--- config.mk ---
export PLATFORM = asap7
export DESIGN_NAME = dmem_arbiter
export DESIGN_NICKNAME = d
export VERILOG_FILES = /design/src/rtl/dmem_arbiter.sv
export SDC_FILE = /design/constraint.sdc
export NUM_CORES = 1
export LEC_CHECK = 0
export ABC_CLOCK_PERIOD_IN_PS = 200
export BUFFER_PORTS_ARGS = -buffer_cell BUFx2_ASAP7_75t_R
export CORE_UTILIZATION = 29
export CORNER = BC
export CTS_CLUSTER_SIZE = 28
export DETAILED_ROUTE_END_ITERATION = 10
export GPL_TIMING_DRIVEN = 0
export PLACE_DENSITY = 0.79
export SLEW_MARGIN = 20
export SYNTH_ARGS = -nofsm -noshare
export SYNTH_HDL_FRONTEND = slang
export SYNTH_SLANG_ARGS = --single-unit
--- constraint.sdc ---
# times in ps, capacitances in fF
create_clock -name clk -period 200 [get_ports clk]
set_clock_uncertainty 10 [all_clocks]
set_input_delay 20 -clock clk [delete_from_list [all_inputs] [get_ports clk]]
set_output_delay 20 -clock clk [all_outputs]
set_load 0.5 [all_outputs]
--- src/rtl/dmem_arbiter.sv ---
// Two-master data-memory arbiter with bounded lock ownership and a one-cycle read return.
// m0 is the core load/store port and m1 is the debug/loader port. A granted master can ask
// to keep ownership with its lock input, for at most LOCK_MAX consecutive beats.
// Define DMEM_ARB_RR_EN for round-robin contention. Without it, m0 always wins contention.
module dmem_arbiter #(
  parameter int unsigned ADDR_W   = 32,
  parameter int unsigned DATA_W   = 32,
  parameter int unsigned LOCK_MAX = 16
) (
  input  logic              clk,
  input  logic              rst,
  input  logic              m0_req,
  input  logic              m0_we,
  input  logic              m0_lock,
  input  logic [ADDR_W-1:0] m0_addr,
  input  logic [DATA_W-1:0] m0_wdata,
  output logic              m0_gnt,
  output logic              m0_rvalid,
  output logic [DATA_W-1:0] m0_rdata,
  input  logic              m1_req,
  input  logic              m1_we,
  input  logic              m1_lock,
  input  logic [ADDR_W-1:0] m1_addr,
  input  logic [DATA_W-1:0] m1_wdata,
  output logic              m1_gnt,
  output logic              m1_rvalid,
  output logic [DATA_W-1:0] m1_rdata,
  output logic              mem_en,
  output logic              mem_we,
  output logic [ADDR_W-1:0] mem_addr,
  output logic [DATA_W-1:0] mem_wdata,
  input  logic [DATA_W-1:0] mem_rdata
);

  localparam int unsigned CntW = $clog2(LOCK_MAX + 1);
  localparam logic [CntW-1:0] CntMax = CntW'(LOCK_MAX);

  typedef enum logic [1:0] {StIdle, StLock0, StLock1} state_e;

  state_e          state_q, state_d;
  logic            last_q, last_d;   // 1 means m1 held the most recent grant
  logic [CntW-1:0] cnt_q, cnt_d;
  logic            rv0_q, rv1_q;
  logic            gnt0, gnt1;
  logic            pick1;            // contention winner is m1
  logic            own_hit;
  logic            grant_lock;
  logic [CntW-1:0] beats;

`ifdef DMEM_ARB_RR_EN
  assign pick1 = ~last_q;
`else
  assign pick1 = 1'b0;
  logic unused_last;
  assign unused_last = last_q;
`endif

  // Grant: the lock owner keeps the port while it requests; otherwise arbitrate.
  always_comb begin
    gnt0 = 1'b0;
    gnt1 = 1'b0;
    if (!rst) begin
      if (state_q == StLock0 && m0_req) begin
        gnt0 = 1'b1;
      end else if (state_q == StLock1 && m1_req) begin
        gnt1 = 1'b1;
      end else if (m0_req && m1_req) begin
        gnt0 = ~pick1;
        gnt1 = pick1;
      end else begin
        gnt0 = m0_req;
        gnt1 = m1_req;
      end
    end
  end

  assign m0_gnt = gnt0;
  assign m1_gnt = gnt1;

  // Memory-side mux of the granted master; everything is zero with no grant.
  always_comb begin
    mem_en    = gnt0 | gnt1;
    mem_we    = 1'b0;
    mem_addr  = '0;
    mem_wdata = '0;
    if (gnt0) begin
      mem_we    = m0_we;
      mem_addr  = m0_addr;
      mem_wdata = m0_wdata;
    end else if (gnt1) begin
      mem_we    = m1_we;
      mem_addr  = m1_addr;
      mem_wdata = m1_wdata;
    end
  end

  // Next state: lock ownership and beat counting. A cycle with no grant always ends in idle.
  always_comb begin
    state_d    = StIdle;
    cnt_d      = '0;
    last_d     = last_q;
    own_hit    = gnt1 ? (state_q == StLock1) : (state_q == StLock0);
    grant_lock = gnt1 ? m1_lock : m0_lock;
    // A grant that does not continue an existing lock starts a new count from zero.
    beats      = (own_hit ? cnt_q : '0) + CntW'(1);
    if (gnt0 || gnt1) begin
      last_d = gnt1;
      // The beat that reaches LOCK_MAX releases the lock even if lock is still requested.
      if (grant_lock && beats < CntMax) begin
        state_d = gnt1 ? StLock1 : StLock0;
        cnt_d   = beats;
      end
    end
  end

  // State registers and the one-deep read-return pipeline.
  always_ff @(posedge clk or posedge rst) begin
    if (rst) begin
      state_q <= StIdle;
      last_q  <= 1'b1;
      cnt_q   <= '0;
      rv0_q   <= 1'b0;
      rv1_q   <= 1'b0;
    end else begin
      state_q <= state_d;
      last_q  <= last_d;
      cnt_q   <= cnt_d;
      rv0_q   <= gnt0 & ~m0_we;
      rv1_q   <= gnt1 & ~m1_we;
    end
  end

  assign m0_rvalid = rv0_q;
  assign m1_rvalid = rv1_q;
  assign m0_rdata  = mem_rdata;
  assign m1_rdata  = mem_rdata;

endmodule

==> reports/metrics.cfg, run 1 <==
[finish]
finalInstanceArea_sq_um=48.4
fillerInstances=389
syn_to_final_growth_pct=126
final_cell_mix=281 x BUFx2, 63 x BUFx3, 59 x AO22x2
final_cell_count_no_fill=548
diodes=0
fin_nets=656
drive_gt1_frac=0.914
layout_commonest_cell=BUFx2

[global_route]
use_m2=0.183
grt_first_pass_wirelength_um=1550
gr-usage-m3=0.195
grt_pass1_vias=3142
gr-total-overflow=0
grt_start_max_net_pins=11
gr-usage-m4=0.102
grtUsageTotal=0.109
busiest_layer=M3

[worst_setup_path]
endpoint_kind=output port
cp_top_family=buffers and inverters
cp_slowest_stage_delay_ps=43
cp.required_ps=170
critPathKind=flip-flop to output port
critPathArrivalTime_ps=187
cp_max_fo=10
crit_chain=INVx2, NAND2x1, OA211x2, BUFx6f, BUFx12f, AO22x2, BUFx3
cp-start-kind=flip-flop
critical-path-slowest-cell=DFFASRHQNx1
path_buf_inv=4

[clock_network]
clk_path_buf_depth=2
clk_pin_slew_worst_paths_ps=10
cts_tree=done
cts_buffers=3
cts.sinks=8
clock_latency_ps=27
htreeDepth=1
cts-root-buf=BUFx2

[power]
irDropWorstVdd_mv=1.87
p_leak_nw=30.3
total_power_mw=0.346
power.density_nw_per_um2=7140

[sta]
rsz0062_at_grt=yes
final.setup.tns_ps=-917
worst_pin_slew_ps=34.9
slew_violations=0
finalCriticalPeriod_ps=217
hold_viol=0
slew_headroom=0.891
period_share=1.08
timing.final.ws_setup_ps=-16.7
fmax_mhz=4620
setup_violations=65

[placed_design]
gp_congestion=0.617
placed_cell_area_sq_um=43.2
placedCellCount=527
io_buffers=269
hpwl_um=979

[floorplan]
die_height_um=10.6
die-area_sq_um=112
die_w_um=10.6
ios=302
std_cell_rows=31
coreArea_sq_um=71.4
start_util=0.301

[worst_hold_path]
min_path_type=input pin to flip-flop

[outcome]
violations=negative setup slack
run_status=finished with violations

[route]
drt_pass1_iterations=2
first_iter_violations=38
vias=3225
routed_wl_um=1130
post_drt_wl_per_cell_um=2.07
vias_per_cell=5.89
drc=0
postRouteAntennaNets=0

[yosys]
ys.flop_type=DFFASRHQNx1
synth_area_sq_um=21.5
yosysTopAreaCell=AO22x1
avgSynthCellArea_sq_um=0.114
synthCells=189
ys_ff_latch=8
synth_area_leaders=AO22x1 28%, BUFx2 24%, DFFASRHQNx1 14%
synth-seq-area-share=0.141
ys_warn_count=1
yosys.area.top_type_share=0.275
netlist-cell-type-count=25
async_reset_ff_frac=1.00

[job]
maxCapViolCount=0

routing by layer:
layer | vias to the layer above | wire [um]
M1 | 1224 | -
M2 | 1485 | 325
M3 | 383 | 439
M4 | 133 | 245
M5 | 0 | 122
M6 | 0 | 0
M7 | - | 0
cell type report:
cell class	instances	area, sq um	area share
repair buffers	287	22.6	0.467
clock buffers	3	0.219	0.00451
flip-flops and latches	8	3.03	0.0626
well taps	62	1.81	0.0373
tie cells	8	0.350	0.00722
plain buffers	79	7.60	0.157
inverters	8	0.408	0.00843
multi-input cells	93	12.4	0.256
report_power, final:
group | internal (mW) | switching, mW | leakage [nW] | total, mW
Combinational | 0.188 | 0.0794 | 29.4 | 0.268
Clock | 0.0200 | 0.0184 | 0.130 | 0.0384
Sequential | 0.0380 | 0.00163 | 0.821 | 0.0397
state kept, by name, indices dropped and copies added (netlist names):
name,cells
cnt_q,4
state_q,2
m0_rvalid,1
m1_rvalid,1
worst reg2reg max path, stage by stage (launching register included):
cell and delay, ps:
DFFASRHQNx1 43, INVx2 12, AO21x1 17, AND3x4 25, BUFx12f 17, BUFx6f 14
OA211x2 19
cells by family after synthesis:
group / after synthesis / synth area share
flip-flops: 8 / 0.141
buffers and inverters: 87 / 0.309
XOR/XNOR: 2 / 0.0149
other: 1 / 0.00204
AO/OA/AOI/OAI: 76 / 0.468
AND/OR/NAND/NOR: 15 / 0.0645
repair_timing:
item,CTS,global route
gates cloned,3,3
setup buffers,7,1
hold endpoints to repair,9,1
resized for setup,81,68
pin swaps,24,20
hold buffers,3,1
setup endpoints to repair,65,67
stage by stage:
step	util	setup slack, ps	hold WS, ps
3_5_place_dp	0.605	9.25	22.1
3_3_place_gp	0.605	10.0	22.1
5_1_grt	0.678	-21.5	5.04
6_report	0.678	-16.7	6.08
2_1_floorplan	-	32.5	-0.333
4_1_cts	0.654	-15.0	0.180
Yosys cell counts (4+ instances only):
cell and count:
BUFx2 71, AO22x1 45, AO22x2 20, DFFASRHQNx1 8, BUFx6f 6, INVx1 6, AND2x2 4, AND4x1 4
OA211x2 4
worst paths after layout:
kind | start | to | slack (ps) | depth (start not counted)
max | state_q[1] | mem_wdata[28] | -17 | 7
min | m1_lock | state_q[1] | 6 | 2
max reg2reg | state_q[1] | state_q[1] | 31 | 6
min reg2reg | cnt_q[2] | cnt_q[2] | 51 | 3
max in group asynchronous | rst | cnt_q[1] | 150 | 4
min in group asynchronous | rst | state_q[1] | 15 | 4
Power figures use the tool's default switching activity.
==> run 2, diff against run 1 <==
ABC_CLOCK_PERIOD_IN_PS = 230   (was 200)
clock period = 230 ps   (was 200 ps; I/O delays follow)
==> reports/metrics.cfg, run 2 (same netlist as run 1, synthesis figures left out) <==
[outcome]
run_status=finished clean  ; was finished with violations

[floorplan]
die_w_um=10.6  ; unchanged
start_util=0.301  ; unchanged
die_height_um=10.6  ; unchanged
die-area_sq_um=112  ; unchanged
ios=302  ; unchanged
std_cell_rows=31  ; unchanged
coreArea_sq_um=71.4  ; unchanged

[route]
vias=3063  ; was 3,225
routed_wl_um=1060  ; was 1130 um
drc=0  ; unchanged
post_drt_wl_per_cell_um=1.99  ; was 2.07 um
vias_per_cell=5.75  ; was 5.89
first_iter_violations=37  ; was 38
drt_pass1_iterations=3  ; was 2
postRouteAntennaNets=0  ; unchanged

[finish]
layout_commonest_cell=BUFx2  ; unchanged
diodes=0  ; unchanged
drive_gt1_frac=0.828  ; was 0.914
largest-register=cnt_q  ; unchanged
syn_to_final_growth_pct=103  ; was 126%
top_regs=cnt_q x4, state_q x2  ; unchanged
final_cell_count_no_fill=533  ; was 548
final_cell_mix=344 x BUFx2, 45 x AO22x1, 20 x AO22x2  ; was 281 x BUFx2, 63 x BUFx3, 59 x AO22x2
largest_reg_flops=4  ; unchanged
fin_nets=641  ; was 656
utilization=0.611  ; was 0.678

[sta]
setup_violations=0  ; was 65
final.setup.tns_ps=0  ; was -917 ps
period_share=0.973
fmax_mhz=4470
finalCriticalPeriod_ps=224
hold_viol=0  ; unchanged
slew_violations=0  ; unchanged
worst_pin_slew_ps=34.8  ; was 34.9 ps
rsz0062_at_grt=no  ; was yes
slew_headroom=0.891  ; about the same

[worst_setup_path]
cp-start-kind=flip-flop  ; unchanged
cp_max_fo=10  ; unchanged
cp.required_ps=197  ; was 170 ps
endpoint_kind=output port  ; unchanged
critPathArrivalTime_ps=191  ; was 187 ps
critPathKind=flip-flop to output port  ; unchanged

[clock_network]
clk_pin_slew_worst_paths_ps=10  ; about the same
cts_buffers=3  ; unchanged
cts_tree=done  ; unchanged
clk_path_buf_depth=2  ; unchanged
clock_latency_ps=27  ; about the same
htreeDepth=1  ; unchanged
cts-root-buf=BUFx2  ; unchanged
cts.sinks=8  ; unchanged

[global_route]
grt_start_max_net_pins=14  ; was 11
grt_pass1_vias=3046  ; was 3,142
grt_first_pass_wirelength_um=1490  ; was 1550 um
gr-total-overflow=0  ; unchanged
grtUsageTotal=0.104  ; was 0.109

[worst_hold_path]
min_path_type=input pin to async pin  ; was input pin to flip-flop

[placed_design]
hpwl_um=979  ; unchanged
io_buffers=269  ; unchanged
gp_congestion=0.617  ; unchanged
placedCellCount=527  ; unchanged

[power]
power.density_nw_per_um2=5930  ; was 7140 nW/um^2
total_power_mw=0.259  ; was 0.346 mW
irDropWorstVdd_mv=1.63  ; was 1.87 mV
p_leak_nw=23.7  ; was 30.3 nW

[job]
maxCapViolCount=0  ; unchanged

==> run 2: per-stage QoR <==
stage	hold slack [ps]	area, sq um	setup WS (ps)
3_5_place_dp	25.1	43.2	36.3
3_3_place_gp	25.1	43.2	37.0
4_1_cts	1.95	43.5	5.86
6_report	2.09	43.7	6.27
5_1_grt	1.10	43.7	0.108
2_1_floorplan	2.67	21.8	59.5
==> run 2: cell type report <==
class / count / area [sq um]
tie cells: 8 / 0.350
multi-input cells: 93 / 11.8
clock buffers: 3 / 0.219
fillers: 426 / 27.8
well taps: 62 / 1.81
inverters: 8 / 0.408
flip-flops and latches: 8 / 3.03
repair buffers: 272 / 19.9
plain buffers: 79 / 6.23
==> run 2: power by group <==
part	total, mW	leakage [nW]	internal, mW	switching (mW)
Sequential	0.0345	0.821	0.0331	0.00141
Clock	0.0338	0.130	0.0174	0.0164
Combinational	0.191	22.8	0.131	0.0594
==> run 2: what timing repair did <==
action / CTS / global route
endpoints found under the setup margin: 0 / 16
hold endpoints to repair: 8 / 0
hold buffers: 1 / 0
resized for setup: 0 / 0
setup buffers: 0 / 2
==> run 2: final timing paths <==
kind / startpoint / to / slack (ps) / depth (start not counted)
worst max-delay path: state_q[1] / mem_addr[5] / 6 / 7
worst min-delay path: rst / state_q[0] / 2 / 3
worst max register to register: state_q[1] / cnt_q[2] / 71 / 5
worst min register to register: cnt_q[2] / cnt_q[2] / 51 / 3
max in group asynchronous: rst / cnt_q[1] / 194 / 3
min in group clk: m1_we / m1_rvalid / 3 / 3
==> run 2: routing by layer <==
| metal | routed length, um | global-route usage | share of wire | vias up |
|---|---|---|---|---|
| M5 | 128 | 0.0627 | 0.12 | 0 |
| M2 | 293 | 0.177 | 0.28 | 1378 |
| M4 | 247 | 0.101 | 0.23 | 133 |
| M3 | 392 | 0.181 | 0.37 | 358 |
| M6 | 0 | 0 | 0 | 0 |
| M7 | 0 | 0 | 0 | - |
| M1 | - | - | - | 1194 |
==> run 2: critical path, stage by stage, from the launching register on <==
cell and delay [ps]:
DFFASRHQNx1 43, INVx2 11, NAND2x1 9, OA211x2 30, BUFx6f 18, BUFx6f 16, AO22x2 19, BUFx2 13
==> run 3, diff against run 2 <==
CORE_ASPECT_RATIO = 1.5   (was not set)
==> reports/metrics.cfg, run 3 (same netlist as run 1, synthesis figures left out) <==
[sta]
hold_viol=0  ; unchanged
fmax_mhz=4460  ; was 4470 MHz
rsz0062_at_grt=no  ; unchanged
timing.final.ws_setup_ps=5.66  ; was 6.27 ps
final.setup.tns_ps=0  ; unchanged
finalCriticalPeriod_ps=224  ; about the same
whs_ps=2.38  ; was 2.09 ps
period_share=0.975  ; was 0.973
setup_violations=0  ; unchanged
slew_headroom=0.890  ; was 0.891
worst_pin_slew_ps=35.3  ; was 34.8 ps
slew_violations=0  ; unchanged

[finish]
diodes=0  ; unchanged
final_cell_count_no_fill=545  ; was 533
multi_input_comb_area_sq_um=11.8  ; unchanged
layout_commonest_cell=BUFx2  ; unchanged
finalInstanceArea_sq_um=43.9  ; was 43.7 sq um
final_cell_mix=344 x BUFx2, 45 x AO22x1, 20 x AO22x2  ; unchanged
seqCellArea_sq_um=3.03  ; unchanged
largest_reg_flops=4  ; unchanged
syn_to_final_growth_pct=104  ; was 103%
drive_gt1_frac=0.827  ; was 0.828
fillerInstances=406  ; was 426
top_regs=cnt_q x4, state_q x2  ; unchanged
utilization=0.614  ; was 0.611
largest-register=cnt_q  ; unchanged
fin_nets=639  ; was 641

[power]
power.density_nw_per_um2=5890  ; was 5930 nW/um^2
total_power_mw=0.258  ; was 0.259 mW
p_leak_nw=23.5  ; was 23.7 nW
irDropWorstVdd_mv=1.22  ; was 1.63 mV

[route]
drt_pass1_iterations=4  ; was 3
vias=3082  ; was 3,063
wl_m3_um=404  ; was 392 um
drc=0  ; unchanged
post_drt_wl_per_cell_um=2.01  ; was 1.99 um
routed-wl-m4_um=281  ; was 247 um
postRouteAntennaNets=0  ; unchanged
vias_per_cell=5.66  ; was 5.75
first_iter_violations=12  ; was 37
m2_length_um=284  ; was 293 um
routed_wl_um=1090  ; was 1060 um

[clock_network]
cts.repair.resized=0  ; unchanged
clk_pin_slew_worst_paths_ps=10  ; about the same
clk_path_buf_depth=2  ; unchanged
cts-root-buf=BUFx2  ; unchanged
htreeDepth=1  ; unchanged
cts_buffers=3  ; unchanged
clock_latency_ps=27  ; about the same
cts.sinks=8  ; unchanged
postCtsSetupBuffers=0  ; unchanged
cts_tree=done  ; unchanged

[worst_setup_path]
critPathKind=flip-flop to output port  ; unchanged
endpoint_kind=output port  ; unchanged
cp-start-kind=flip-flop  ; unchanged
cp.required_ps=197  ; about the same
cp_max_fo=10  ; unchanged
critPathArrivalTime_ps=191  ; about the same

[global_route]
grt_first_pass_wirelength_um=1500  ; was 1490 um
grtUsageTotal=0.108  ; was 0.104
grt_pass1_vias=3086  ; was 3,046
grt_start_max_net_pins=14  ; unchanged
gr-total-overflow=0  ; unchanged

[floorplan]
die-area_sq_um=113  ; was 112 sq um
coreArea_sq_um=71.5  ; was 71.4 sq um
std_cell_rows=38  ; was 31
ios=302  ; unchanged
die_w_um=9.02  ; was 10.6 um
start_util=0.300  ; was 0.301
die_height_um=12.5  ; was 10.6 um

[placed_design]
gp_congestion=0.599  ; was 0.617
post-place-ws_ps=35.9  ; was 36.3 ps
hpwl_um=1020  ; was 979 um
placedCellCount=541  ; was 527
io_buffers=269  ; unchanged
placed_cell_area_sq_um=43.6  ; was 43.2 sq um

[job]
maxCapViolCount=0  ; unchanged

[worst_hold_path]
min_path_type=input pin to async pin  ; unchanged

[outcome]
run_status=finished clean  ; unchanged

## run 3: layout make-up
type / instances / area share
buffer: 79 / 0.142
clock buffer: 3 / 0.00498
tap: 76 / 0.0505
timing repair buffer: 270 / 0.449
tie: 8 / 0.00797
inverter: 8 / 0.00930
multi-input combinational: 93 / 0.268
sequential: 8 / 0.0691
## run 3: path summary, 6_finish.rpt
path / slack [ps] / end / depth (start not counted) / from
hold reg to reg: 51 / cnt_q[2] / 3 / cnt_q[2]
hold / removal: 2 / m0_rvalid / 3 / rst
max in group asynchronous: 193 / cnt_q[1] / 3 / rst
setup reg to reg: 69 / state_q[1] / 5 / state_q[1]
setup / recovery: 6 / mem_addr[0] / 7 / state_q[1]
min in group clk: 3 / m1_rvalid / 3 / m1_we
## run 3: worst max-delay path, cell delays in order (launching register included)
cell,delay [ps]
DFFASRHQNx1,43
INVx2,13
NAND2x1,9
OA211x2,30
BUFx6f,19
BUFx6f,16
AO22x2,19
BUFx2,13
## run 3: timing repair
item	in CTS	in global routing
endpoints found under the setup margin	0	1
hold endpoints to repair	8	0
hold buffers	1	0
## run 3: power by group
group | switching (mW) | internal (mW) | total [mW] | leakage (nW)
combinational | 0.0597 | 0.131 | 0.190 | 22.6
clock | 0.0161 | 0.0174 | 0.0335 | 0.130
sequential | 0.00155 | 0.0331 | 0.0346 | 0.821
total | 0.0774 | 0.181 | 0.258 | 23.5
## run 3: layer usage
layer,up-vias,share of wire,track usage
M2,1389,0.26,0.180
M1,1190,-,-
M4,120,0.26,0.105
M3,383,0.37,0.197
M5,0,0.11,0.0559
M6,0,0,0
M7,-,0,0
